==> src/rtl/sdrd_picture_sched_if.sv <==
// sdrd_picture_sched_if
//   Bundles every signal between the picture-entry sequencer and its
//   neighbours: the directory scanner (ENT_IN*, SCAN_DONE), the image
//   loader (NEXT_REQ, RESTART, ENT_OUT*), the recirculating entry buffer
//   (BUF_*) and the status outputs (ENT_COUNT, CUR_INDEX, PLAY_RDY,
//   NO_PICT, ERR).
//   master : the sequencer itself
//   slave  : the environment (scanner, loader, buffer)
interface sdrd_picture_sched_if #(
  parameter int CNT_W = 8
);
  logic [31:0]      ENT_IN;
  logic             ENT_IN_VALID;
  logic             ENT_IN_READY;
  logic             SCAN_DONE;
  logic             NEXT_REQ;
  logic             RESTART;
  logic [31:0]      ENT_OUT;
  logic             ENT_OUT_VALID;
  logic             ENT_OUT_ACK;
  logic             BUF_WR;
  logic             BUF_RD;
  logic [31:0]      BUF_DIN;
  logic [31:0]      BUF_DOUT;
  logic             BUF_VALID;
  logic             BUF_EMPTY;
  logic             BUF_FULL;
  logic [CNT_W-1:0] ENT_COUNT;
  logic [CNT_W-1:0] CUR_INDEX;
  logic             PLAY_RDY;
  logic             NO_PICT;
  logic             ERR;

  modport master (
    input  ENT_IN, ENT_IN_VALID, SCAN_DONE, NEXT_REQ, RESTART, ENT_OUT_ACK,
           BUF_DOUT, BUF_VALID, BUF_EMPTY, BUF_FULL,
    output ENT_IN_READY, ENT_OUT, ENT_OUT_VALID, BUF_WR, BUF_RD, BUF_DIN,
           ENT_COUNT, CUR_INDEX, PLAY_RDY, NO_PICT, ERR
  );

  modport slave (
    output ENT_IN, ENT_IN_VALID, SCAN_DONE, NEXT_REQ, RESTART, ENT_OUT_ACK,
           BUF_DOUT, BUF_VALID, BUF_EMPTY, BUF_FULL,
    input  ENT_IN_READY, ENT_OUT, ENT_OUT_VALID, BUF_WR, BUF_RD, BUF_DIN,
           ENT_COUNT, CUR_INDEX, PLAY_RDY, NO_PICT, ERR
  );
endinterface

==> src/rtl/sdrd_picture_sched.sv <==
// sdrd_picture_sched
//   Sequencer for the recirculating picture-entry buffer in the SD-read
//   path. Loads entries from the directory scanner, then hands one entry
//   per NEXT_REQ to the image loader. Every buffer read is rewritten at the
//   buffer tail, so the buffer behaves as a ring; RESTART rewinds the ring
//   to entry 0 by reading (and discarding) the remaining entries.
// Ports
//   CLK   : clock
//   RSTS  : synchronous active-high reset (shared with the buffer)
//   bus   : sdrd_picture_sched_if.master, scanner / loader / buffer / status
module sdrd_picture_sched #(
  parameter int DEPTH = 128,
  parameter int CNT_W = 8,
  parameter int TMO   = 4
) (
  input logic                  CLK,
  input logic                  RSTS,
  sdrd_picture_sched_if.master bus
);
  localparam int TMO_W = (TMO < 2) ? 1 : $clog2(TMO);

  typedef enum logic [3:0] {
    S_LOAD,
    S_PLAY_IDLE,
    S_FETCH,
    S_WAIT_V,
    S_PRESENT,
    S_REWIND_RD,
    S_REWIND_WAIT,
    S_NONE,
    S_ERROR
  } state_t;

  state_t           state_reg;
  logic [CNT_W-1:0] count_reg;
  logic [CNT_W-1:0] index_reg;
  logic [CNT_W-1:0] discard_reg;
  logic [TMO_W-1:0] tmo_reg;
  logic [31:0]      ent_out_reg;

  logic             load_accept;
  logic             rd_issue;
  logic             tmo_expired;
  logic [CNT_W-1:0] count_after;

  // Writes happen only in LOAD and reads never do, so a loader write can
  // never land on top of the buffer's own tail rewrite.
  assign bus.ENT_IN_READY = !RSTS && (state_reg == S_LOAD) && !bus.BUF_FULL &&
                            (count_reg < CNT_W'(DEPTH));
  assign load_accept      = bus.ENT_IN_READY && bus.ENT_IN_VALID;
  assign count_after      = count_reg + {{(CNT_W-1){1'b0}}, load_accept};

  // A read is only issued with the buffer non-empty; with a single entry the
  // buffer is empty until the rewrite of the previous read lands.
  assign rd_issue    = !RSTS && !bus.BUF_EMPTY &&
                       ((state_reg == S_FETCH) || (state_reg == S_REWIND_RD));
  // tmo_reg counts the wait cycles after BUF_RD, the last allowed one is TMO.
  assign tmo_expired = (tmo_reg == TMO_W'(TMO - 1));

  assign bus.BUF_WR        = load_accept;
  assign bus.BUF_DIN       = bus.ENT_IN;
  assign bus.BUF_RD        = rd_issue;
  assign bus.ENT_OUT       = ent_out_reg;
  assign bus.ENT_OUT_VALID = (state_reg == S_PRESENT);
  assign bus.ENT_COUNT     = count_reg;
  assign bus.CUR_INDEX     = index_reg;
  assign bus.PLAY_RDY      = (state_reg == S_PLAY_IDLE);
  assign bus.NO_PICT       = (state_reg == S_NONE);
  assign bus.ERR           = (state_reg == S_ERROR);

  always_ff @(posedge CLK) begin
    if (RSTS) begin
      state_reg   <= S_LOAD;
      count_reg   <= '0;
      index_reg   <= '0;
      discard_reg <= '0;
      tmo_reg     <= '0;
      ent_out_reg <= '0;
    end else begin
      case (state_reg)
        S_LOAD: begin
          count_reg <= count_after;
          // An entry accepted together with SCAN_DONE still counts.
          if (bus.SCAN_DONE) begin
            state_reg <= (count_after == '0) ? S_NONE : S_PLAY_IDLE;
          end
        end
        S_PLAY_IDLE: begin
          // RESTART wins over NEXT_REQ even when the rewind is a no-op.
          if (bus.RESTART) begin
            if (index_reg != '0) begin
              discard_reg <= count_reg - index_reg;
              state_reg   <= S_REWIND_RD;
            end
          end else if (bus.NEXT_REQ) begin
            state_reg <= S_FETCH;
          end
        end
        S_FETCH: begin
          if (rd_issue) begin
            tmo_reg   <= '0;
            state_reg <= S_WAIT_V;
          end
        end
        S_WAIT_V: begin
          if (bus.BUF_VALID) begin
            ent_out_reg <= bus.BUF_DOUT;
            state_reg   <= S_PRESENT;
          end else if (tmo_expired) begin
            state_reg <= S_ERROR;
          end else begin
            tmo_reg <= tmo_reg + TMO_W'(1);
          end
        end
        S_PRESENT: begin
          if (bus.ENT_OUT_ACK) begin
            index_reg <= (index_reg == count_reg - CNT_W'(1)) ? '0
                                                             : index_reg + CNT_W'(1);
            state_reg <= S_PLAY_IDLE;
          end
        end
        S_REWIND_RD: begin
          if (rd_issue) begin
            tmo_reg   <= '0;
            state_reg <= S_REWIND_WAIT;
          end
        end
        S_REWIND_WAIT: begin
          // Data is thrown away; once the last remaining entry has cycled
          // through, the ring head is back at entry 0.
          if (bus.BUF_VALID) begin
            if (discard_reg == CNT_W'(1)) begin
              index_reg <= '0;
              state_reg <= S_PLAY_IDLE;
            end else begin
              discard_reg <= discard_reg - CNT_W'(1);
              state_reg   <= S_REWIND_RD;
            end
          end else if (tmo_expired) begin
            state_reg <= S_ERROR;
          end else begin
            tmo_reg <= tmo_reg + TMO_W'(1);
          end
        end
        S_NONE, S_ERROR: begin
          state_reg <= state_reg;
        end
        default: begin
          state_reg <= S_ERROR;
        end
      endcase
    end
  end
endmodule

==> src/flat_wrapper.sv <==
// flat-port wrapper written by rule: the top's interface ports become plain ports
module sdrd_picture_sched_flat 
#(
  parameter int DEPTH = 128,
  parameter int CNT_W = 8,
  parameter int TMO   = 4
)
  (CLK, RSTS, bus_ENT_IN, bus_ENT_IN_VALID, bus_SCAN_DONE, bus_NEXT_REQ, bus_RESTART, bus_ENT_OUT_ACK, bus_BUF_DOUT, bus_BUF_VALID, bus_BUF_EMPTY, bus_BUF_FULL, bus_ENT_IN_READY, bus_ENT_OUT, bus_ENT_OUT_VALID, bus_BUF_WR, bus_BUF_RD, bus_BUF_DIN, bus_ENT_COUNT, bus_CUR_INDEX, bus_PLAY_RDY, bus_NO_PICT, bus_ERR);
  sdrd_picture_sched_if #(.CNT_W(CNT_W)) bus_i ();
  input logic CLK;
  input logic RSTS;
  input wire logic [$bits(bus_i.ENT_IN)-1:0] bus_ENT_IN;
  input wire logic [$bits(bus_i.ENT_IN_VALID)-1:0] bus_ENT_IN_VALID;
  input wire logic [$bits(bus_i.SCAN_DONE)-1:0] bus_SCAN_DONE;
  input wire logic [$bits(bus_i.NEXT_REQ)-1:0] bus_NEXT_REQ;
  input wire logic [$bits(bus_i.RESTART)-1:0] bus_RESTART;
  input wire logic [$bits(bus_i.ENT_OUT_ACK)-1:0] bus_ENT_OUT_ACK;
  input wire logic [$bits(bus_i.BUF_DOUT)-1:0] bus_BUF_DOUT;
  input wire logic [$bits(bus_i.BUF_VALID)-1:0] bus_BUF_VALID;
  input wire logic [$bits(bus_i.BUF_EMPTY)-1:0] bus_BUF_EMPTY;
  input wire logic [$bits(bus_i.BUF_FULL)-1:0] bus_BUF_FULL;
  output wire logic [$bits(bus_i.ENT_IN_READY)-1:0] bus_ENT_IN_READY;
  output wire logic [$bits(bus_i.ENT_OUT)-1:0] bus_ENT_OUT;
  output wire logic [$bits(bus_i.ENT_OUT_VALID)-1:0] bus_ENT_OUT_VALID;
  output wire logic [$bits(bus_i.BUF_WR)-1:0] bus_BUF_WR;
  output wire logic [$bits(bus_i.BUF_RD)-1:0] bus_BUF_RD;
  output wire logic [$bits(bus_i.BUF_DIN)-1:0] bus_BUF_DIN;
  output wire logic [$bits(bus_i.ENT_COUNT)-1:0] bus_ENT_COUNT;
  output wire logic [$bits(bus_i.CUR_INDEX)-1:0] bus_CUR_INDEX;
  output wire logic [$bits(bus_i.PLAY_RDY)-1:0] bus_PLAY_RDY;
  output wire logic [$bits(bus_i.NO_PICT)-1:0] bus_NO_PICT;
  output wire logic [$bits(bus_i.ERR)-1:0] bus_ERR;
  assign bus_i.ENT_IN = bus_ENT_IN;
  assign bus_i.ENT_IN_VALID = bus_ENT_IN_VALID;
  assign bus_i.SCAN_DONE = bus_SCAN_DONE;
  assign bus_i.NEXT_REQ = bus_NEXT_REQ;
  assign bus_i.RESTART = bus_RESTART;
  assign bus_i.ENT_OUT_ACK = bus_ENT_OUT_ACK;
  assign bus_i.BUF_DOUT = bus_BUF_DOUT;
  assign bus_i.BUF_VALID = bus_BUF_VALID;
  assign bus_i.BUF_EMPTY = bus_BUF_EMPTY;
  assign bus_i.BUF_FULL = bus_BUF_FULL;
  assign bus_ENT_IN_READY = bus_i.ENT_IN_READY;
  assign bus_ENT_OUT = bus_i.ENT_OUT;
  assign bus_ENT_OUT_VALID = bus_i.ENT_OUT_VALID;
  assign bus_BUF_WR = bus_i.BUF_WR;
  assign bus_BUF_RD = bus_i.BUF_RD;
  assign bus_BUF_DIN = bus_i.BUF_DIN;
  assign bus_ENT_COUNT = bus_i.ENT_COUNT;
  assign bus_CUR_INDEX = bus_i.CUR_INDEX;
  assign bus_PLAY_RDY = bus_i.PLAY_RDY;
  assign bus_NO_PICT = bus_i.NO_PICT;
  assign bus_ERR = bus_i.ERR;
  sdrd_picture_sched #(.DEPTH(DEPTH), .CNT_W(CNT_W), .TMO(TMO)) u_core (.CLK(CLK), .RSTS(RSTS), .bus(bus_i));
endmodule
==> config.mk <==
export PLATFORM = asap7
export DESIGN_NAME = sdrd_picture_sched_flat
export DESIGN_NICKNAME = d
export VERILOG_FILES = /design/src/rtl/sdrd_picture_sched_if.sv /design/src/rtl/sdrd_picture_sched.sv /design/src/flat_wrapper.sv
export SDC_FILE = /design/constraint.sdc
export NUM_CORES = 1
export LEC_CHECK = 0
export BUFFER_PORTS_ARGS = -buffer_cell BUFx2_ASAP7_75t_R
export CAP_MARGIN = 20
export CORE_ASPECT_RATIO = 2
export CORE_MARGIN = 1.5
export CORE_UTILIZATION = 40
export CORNER = TC
export CTS_CLUSTER_DIAMETER = 5
export DETAILED_ROUTE_END_ITERATION = 10
export PLACE_DENSITY = 0.67
export RECOVER_POWER = 50
export SETUP_SLACK_MARGIN = 50.0
export SLEW_MARGIN = 40
export SYNTH_ARGS = -nofsm -noshare
export SYNTH_HDL_FRONTEND = slang
export SYNTH_SLANG_ARGS = --single-unit
==> constraint.sdc <==
# times in ps, capacitances in fF
create_clock -name CLK -period 940 [get_ports CLK]
set_input_delay 94 -clock CLK [delete_from_list [all_inputs] [get_ports CLK]]
set_output_delay 94 -clock CLK [all_outputs]
set_load 0.5 [all_outputs]
Word-level counts from Yosys, hierarchy flattened
Cells that the tools add are included.
Operators by class
  add/subtract/negate cells: 6
  multiply operators: 0
  div/mod/pow operators: 0
  magnitude comparators: 1
  equal/unequal tests: 25
  shift-type cells: 0
  multiplexer cells: 27
  bitwise gates (word level): 1
  reductions and logical operators: 24
Operators with widths (count)
  2-to-1 mux 8 bit: 8
  2-to-1 mux 4 bit: 10
  one-hot mux 4 bit (8 select lines): 1
  one-hot mux 8 bit (2 select lines): 2
  inequality test 2 bit, second input constant: 9
  equality test 4 x 3 -> 1 bit, second input constant: 4
  subtractor 8 x 1 -> 8 bit, second input constant: 2
  adder 8 x 1 -> 8 bit: 1
  adder 8 x 1 -> 8 bit, second input constant: 1
  equality test 4 x 2 -> 1 bit, second input constant: 2
  equality test 8 x 1 -> 1 bit, second input constant: 1
  equality test 8 bit: 1
  logical NOT 8 bit: 1
  < comparator 8 bit, second input constant: 1
  AND reduction 4 bit: 2
  nonzero test 8 bit: 1
  subtractor 8 bit: 1
  AND reduction 7 bit: 1
  logical AND 1 bit: 6
  2-to-1 mux 2 bit: 3
  2-to-1 mux 3 bit: 2
  inequality test 2 x 1 -> 1 bit, second input constant: 3
  nonzero test 2 bit: 3
  OR reduction 2 bit: 3
  13 further kinds: 15
Word-level totals
  bits in registers: 62
  latch bits: 0
  memory bits (writable): 0
  bits in read-only memories: 0
  input port bits: 74
  output and inout bits: 87
  word-level logic and storage cells: 90
  memories: 0

Longest topological paths before layout
Gate-level depths: netlist (run 1).
  depth in word-level cells: 10
  depth in mapped cells: 12

Worst setup path before layout (run 1)
No wires, ideal clock.
  kind: reg-to-reg
  start point: register u_core.index_reg[0] (netlist: u_core.bus.CUR_INDEX[0])
  end point: register u_core.discard_reg[6]
  data arrival time: 357.5 ps
  data required time: 922.3 ps
  path slack: 564.8 ps
  stages on the path, launching flop included: 13
  buffers on the path: 0
  cell sequence: DFFHQNx1 -> INVx1 -> AND2x2 -> FAx1 -> INVx1 -> FAx1 -> INVx1 -> FAx1 -> MAJx2 -> MAJx2 -> XOR2x2 -> AND4x1 -> OR3x1
Between the ends
  word-level cells in the longest chain between the ends: 4
Ends and longest elaborated chain
  start, declared: RTL line sdrd_picture_sched.sv:36  | logic [CNT_W-1:0] index_reg;
  start signal, assigned: RTL line sdrd_picture_sched.sv:117  | index_reg <= (index_reg == count_reg - CNT_W'(1)) ? '0
  subtractor 8 bit: RTL line sdrd_picture_sched.sv:92  | discard_reg <= count_reg - index_reg;
  2-to-1 mux 8 bit: RTL line sdrd_picture_sched.sv:91  | if (index_reg != '0) begin
  2-to-1 mux 8 bit: RTL line sdrd_picture_sched.sv:90  | if (bus.RESTART) begin
  one-hot mux 8 bit (2 select lines): RTL line sdrd_picture_sched.sv:80  | case (state_reg)
  end signal, assigned: RTL line sdrd_picture_sched.sv:92
  end signal, assigned: RTL line sdrd_picture_sched.sv:136  | discard_reg <= discard_reg - CNT_W'(1);
  end, declared: RTL line sdrd_picture_sched.sv:37  | logic [CNT_W-1:0] discard_reg;
Several ways; a longest one is shown, not always the timed one. The select of a mux whose other input is x is not followed.
A chain may end at the register's enable or synchronous reset.

Worst setup path in the final report (run 1)
  start point: register u_core.state_reg[2]
  end point: output port bus_BUF_RD
Between the ends
  word-level cells in the longest chain between the ends: 3
Ends and longest elaborated chain
  start, declared: RTL line sdrd_picture_sched.sv:34  | state_t state_reg;
  start signal, assigned: RTL line sdrd_picture_sched.sv:85  | state_reg <= (count_after == '0) ? S_NONE : S_PLAY_IDLE;
  start signal, assigned: RTL line sdrd_picture_sched.sv:146  | state_reg <= state_reg;
  equality test 4 x 2 -> 1 bit or equality test 4 x 3 -> 1 bit (tied branches): RTL line sdrd_picture_sched.sv:56  | ((state_reg == S_FETCH) || (state_reg == S_REWIND_RD));
  logical OR 1 bit (*): RTL line sdrd_picture_sched.sv:56
  logical AND 1 bit (*): RTL line sdrd_picture_sched.sv:55  | assign rd_issue = !RSTS && !bus.BUF_EMPTY &&
  end, declared: RTL line flat_wrapper.sv:26  | output wire logic [$bits(bus_i.BUF_RD)-1:0] bus_BUF_RD;
Mark *: on every way between the ends. The rest lies on a longest branch, timed or not.

==> results.cfg, run 1 <==
[outcome]
status = finished, final reports clean

[timing]
max-slew-margin-rel_pct = 58.4
skew_ps = 4.45
setup_viol = 0
period_share_pct = 45.6
period_needed_ps = 429
drv_slew = 0
finalSetupTns_ps = 0
fmax_ghz = 2.33
tightest_slew_ps = 133
hold_viol = 0
rsz0062_at_grt = false

[clock_network]
cts_tree = built
clockBufferDepth = 2
cts.clk_slew.worst_paths_ps = 25
htreeDepth = 3
hold_buffers = 0
cts_inserted_buffers = 9
numClockSinks = 62
clk_latency_ps = 63
cts_resized = 0
postCtsSetupBuffers = 0
root_buffer = BUFx4

[detailed_routing]
drtIter0Drc = 110
drc_errors = 0
antenna_left = 0
finalWirelength_um = 1270
vias = 4234
viasPerCell = 6.53
first_pass_iters = 3
avgRoutedWirePerCell_um = 1.95

[global_route]
grt_pass1_vias = 4140
grt_pass1_wl_um = 2010
grt_max_degree = 50
grt_use_total_pct = 6.75
grt_overflow = 0

[worst_setup_path]
arrival_ps = 335
startpoint = u_core.state_reg[2]
critPathRequiredTime_ps = 846
rrSetupSlack_ps = 524
path_max_fanout = 18
r2r-start = u_core.state_reg[0]
crit_path_end_kind = primary output
setup.worst_path.start_class = flip-flop
worstSetupPathType = flip-flop to primary output

[floorplan]
row_count = 61
dieWidth_um = 11.4
die_y_um = 19.8
coreArea_um2 = 138
fp.dieArea_um2 = 226
ios = 161
start_util_pct = 41.1

[synth]
syn_nets = 557
synthArstFlopShare_pct = 0
ys_seq_area_share_pct = 31.9
ys_seq_elements = 62
synthFlopType = DFFHQNx1
synth.cell_area_um2 = 56.6
syn_inst = 480
ys_warn_count = 1
synthDistinctLibCells = 38
syn_area_per_cell_um2 = 0.118

[power]
p_per_area_mw_per_mm2 = 4050
p_leak_nw = 64.8
ir_worst_vdd_mv = 1.08
design_power_total_mw = 0.261

[min_path]
worstHoldStart = bus_BUF_DOUT[24]
hold_class = primary input to flip-flop

[place]
placed_area_um2 = 62.1
portBuffers = 96
routabilityCongestion = 0.522
dp_hpwl_um = 990
place_inst = 632

[finish]
fin_nets = 598
design_area_um2 = 64.4
drive_above_1_share_pct = 43.0
diodes = 0
fin_cells = 648
largest_reg_flops = 32
areaGrowthSynthToFinish_pct = 13.7

[flow_run]
drv_cap = 0
[cell usage in the layout, fill, tap and decap left out, types with 4 or more instances in the layout]
cell type  Yosys  final
AO221x1        4      4
AO21x1        46     46
OA211x2       42     42
OR4x1          7      7
AND5x1         4      4
DFFHQNx1      62     62
INVx1         65     65
XNOR2x2       12     12
AO22x1         4      4
AOI21x1        5      5
AND3x1        27     27
OR2x2          8      8
OR5x1          4      4
OA21x2        11     11
BUFx4          0      9
MAJx2          4      4
XOR2x2         7      7
AND2x2        22     22
OAI21x1        8      8
NAND2x1       21     21
OR3x1         13     13
AND4x1         9      9
NOR2x1         7      7
BUFx2         61     96
[worst max-delay path, cell delays in order (launching register included)]
cell,delay (ps)
DFFHQNx1,105
INVx1,51
AND3x1,31
OA21x2,22
AND3x1,36
BUFx2,25
[layout make-up]
| type | count | area (µm²) |
|---|---|---|
| Tap cell | 122 | 3.56 |
| Clock inverter | 4 | 0.379 |
| Inverter | 67 | 2.96 |
| Sequential cell | 62 | 18.1 |
| Clock buffer | 12 | 1.91 |
| Multi-Input combinational cell | 281 | 30.1 |
| Timing Repair Buffer | 100 | 7.41 |
| Fill cell | 785 | 73.5 |
[metrics by stage]
stage	hold WS, ps	util [%]	setup slack (ps)
global route	55.8	46.7	495
floorplan	59.1	-	565
CTS	58.2	46.7	509
detailed placement	70.1	45.1	524
global placement	68.3	44.9	516
finish	59.4	46.7	511
[layer usage]
metal	global-route usage, %	part of all wire [%]	vias to the layer above	wire length [µm]
M1	-	-	1677	-
M2	12.3	34	2240	431
M3	15.3	54	205	684
M4	2.11	6.4	104	81
M5	2.84	5.2	8	66
M6	0.108	0.079	0	1
M7	0	0	-	0
[Yosys cell counts, drive strengths merged, types with 5 or more instances]
master	n	area [µm²]
NOR2	7	0.612
OA211	42	4.90
INV	67	2.96
OR4	7	0.714
NAND2	21	1.84
OR2	8	0.700
BUF	70	5.50
DFFHQN	62	18.1
AO21	46	4.02
XOR2	8	1.30
OR3	13	1.14
AND3	27	2.36
OAI21	8	0.933
AND4	10	1.04
AOI21	5	0.583
AND2	22	1.92
OA21	11	1.12
XNOR2	13	2.10
[power by group]
group / switching [mW] / internal, mW
logic: 0.0379 / 0.0460
clock network: 0.0332 / 0.0426
registers: 0.0107 / 0.0905
total: 0.0818 / 0.179
[final timing paths]
check                                                to  cells after the start
worst min register to register  u_core.bus.ENT_COUNT[7]                      1
worst min-delay path             u_core.bus.ENT_OUT[24]                      2
worst max register to register   u_core.bus.ENT_OUT[18]                      8
worst max-delay path                         bus_BUF_RD                      5
[logic make-up after synthesis]
kind of cell               after synthesis  share of synthesized area, %
xor gates and xnor gates                21                          6.00
adders and majority gates                7                          2.01
and+or+nand+nor                        125                          20.4
buffers and inverters                  137                          14.9
AOI/OAI and AO/OA                      128                          24.7
DFF                                     62                          31.9
No activity file was read; power rests on OpenSTA's default activity.
==> inputs of run 2 (changes only) <==
- clock period: 940 -> 410 ps (I/O delays scaled with it)
==> run 2 against run 1 <==
  * Utilization rose by 1.3 points
  * Critical path depth rose by 7
  * Sequential power rose by 110%
  * Final cell count rose by 2.3%
  * Register-to-register slack got worse by 470 ps
  * Clock power rose to 2.7 times the previous value
  * Clock skew rose by 0.073 ps
  * Routed wire length rose by 4.7%
  * Total power rose by 150%
  * Critical path type is now flip-flop to flip-flop
  * Highest routed layer unchanged
==> results.cfg, run 2 (same netlist as run 1, synthesis figures left out) <==
[clock_network]
cts.clk_slew.worst_paths_ps = 24
htreeDepth = 3
numClockSinks = 62
root_buffer = BUFx4
clk_latency_ps = 64
cts_inserted_buffers = 9
cts_tree = built
clockBufferDepth = 2
hold_buffers = 0

[worst_setup_path]
path_max_fanout = 3
crit_path_end_kind = flip-flop
critPathRequiredTime_ps = 461
worstSetupPathType = flip-flop to flip-flop
setup.worst_path.start_class = flip-flop
arrival_ps = 411

[floorplan]
coreArea_um2 = 138
ios = 161
fp.dieArea_um2 = 226
die_y_um = 19.8
dieWidth_um = 11.4
row_count = 61
start_util_pct = 41.1

[global_route]
grt_overflow = 0
grt_use_total_pct = 7.13
grt_pass1_wl_um = 2090
grt_pass1_vias = 4192
grt_max_degree = 39

[place]
dp_hpwl_um = 1030
portBuffers = 96
placed_area_um2 = 63.1
place_inst = 643
routabilityCongestion = 0.521

[timing]
setup_viol = 0
max-slew-margin-rel_pct = 59.1
tightest_slew_ps = 131
finalSetupTns_ps = 0
skew_ps = 4.52
hold_viol = 0
rsz0062_at_grt = true
drv_slew = 0
period_share_pct = 87.7
fmax_ghz = 2.78
period_needed_ps = 359

[finish]
diodes = 0
fin_cells = 663
regArea_um2 = 18.1
final_common_cell = BUFx2
areaGrowthSynthToFinish_pct = 16.8
fin_nets = 613
largest_reg_flops = 32
design_area_um2 = 66.1
drive_above_1_share_pct = 44.9
layout_common_cells = 97 x BUFx2, 65 x INVx1, 60 x DFFHQNx1
n_fill_cell = 720
multi_input_area_um2 = 30.1

[detailed_routing]
viasPerCell = 6.48
first_pass_iters = 2
avgRoutedWirePerCell_um = 2.00
antenna_left = 0
vias = 4296
finalWirelength_um = 1330
drtIter0Drc = 105
drc_errors = 0

[power]
design_power_total_mw = 0.641
p_per_area_mw_per_mm2 = 9690
ir_worst_vdd_mv = 2.98
p_leak_nw = 68.1

[min_path]
hold_class = primary input to flip-flop

[flow_run]
drv_cap = 0

[outcome]
status = finished, final reports clean
==> run 2: repair_timing <==
item / in CTS / in global routing
gates resized for setup: 2 / 0
setup endpoints to repair: 2 / 2
setup buffers: 4 / 0
pin swaps: 0 / 1
==> run 2: worst paths after layout <==
| path | from | endpoint | slack [ps] | depth (start not counted) |
|---|---|---|---|---|
| max | u_core.bus.CUR_INDEX[0] | u_core.discard_reg[6] | 51 | 12 |
| min | bus_BUF_DOUT[26] | u_core.bus.ENT_OUT[26] | 7 | 2 |
| max reg2reg | u_core.bus.CUR_INDEX[0] | u_core.discard_reg[6] | 51 | 12 |
| min reg2reg | u_core.bus.ENT_COUNT[7] | u_core.bus.ENT_COUNT[7] | 70 | 1 |
==> run 2: cell type report <==
class,count,share of cell area (%)
well taps,122,5.38
inverters,67,4.47
clock buffers,13,3.68
repair buffers,115,13.2
multi-input cells,281,45.5
clock inverters,3,0.419
flip-flops and latches,62,27.4
==> run 2: through the flow <==
stage               hold slack (ps)  util (%)  setup WS (ps)
floorplan                      59.1         -           39.8
global placement               69.0      45.8           50.9
detailed placement             70.6      45.8           46.7
CTS                            4.63      48.0           50.3
global route                  0.932      48.0           38.2
finish                         6.63      48.0           50.5
==> run 2: critical path: stages, from the launching register on <==
cell      delay (ps)
DFFHQNx1          56
INVx1             18
AND2x2            24
FAx1              16
INVx1             17
FAx1              24
INVx1             25
FAx1              25
MAJx2             36
MAJx2             27
XOR2x2            32
AND4x1            30
OR3x1             17
==> run 2: where the power goes <==
part	total, mW	internal, mW	switching [mW]
logic	0.222	0.115	0.107
registers	0.216	0.208	0.00798
clock network	0.203	0.126	0.0772
total	0.641	0.449	0.192
==> run 2: per-layer routing <==
layer | routed length [µm] | vias up | GRT usage [%] | share of wire [%]
M1 | - | 1705 | - | -
M2 | 428 | 2242 | 12.5 | 32
M3 | 726 | 237 | 16.5 | 55
M4 | 84 | 92 | 1.87 | 6.3
M5 | 80 | 20 | 3.30 | 6.0
M6 | 4 | 0 | 0.323 | 0.30
M7 | 0 | - | 0 | 0
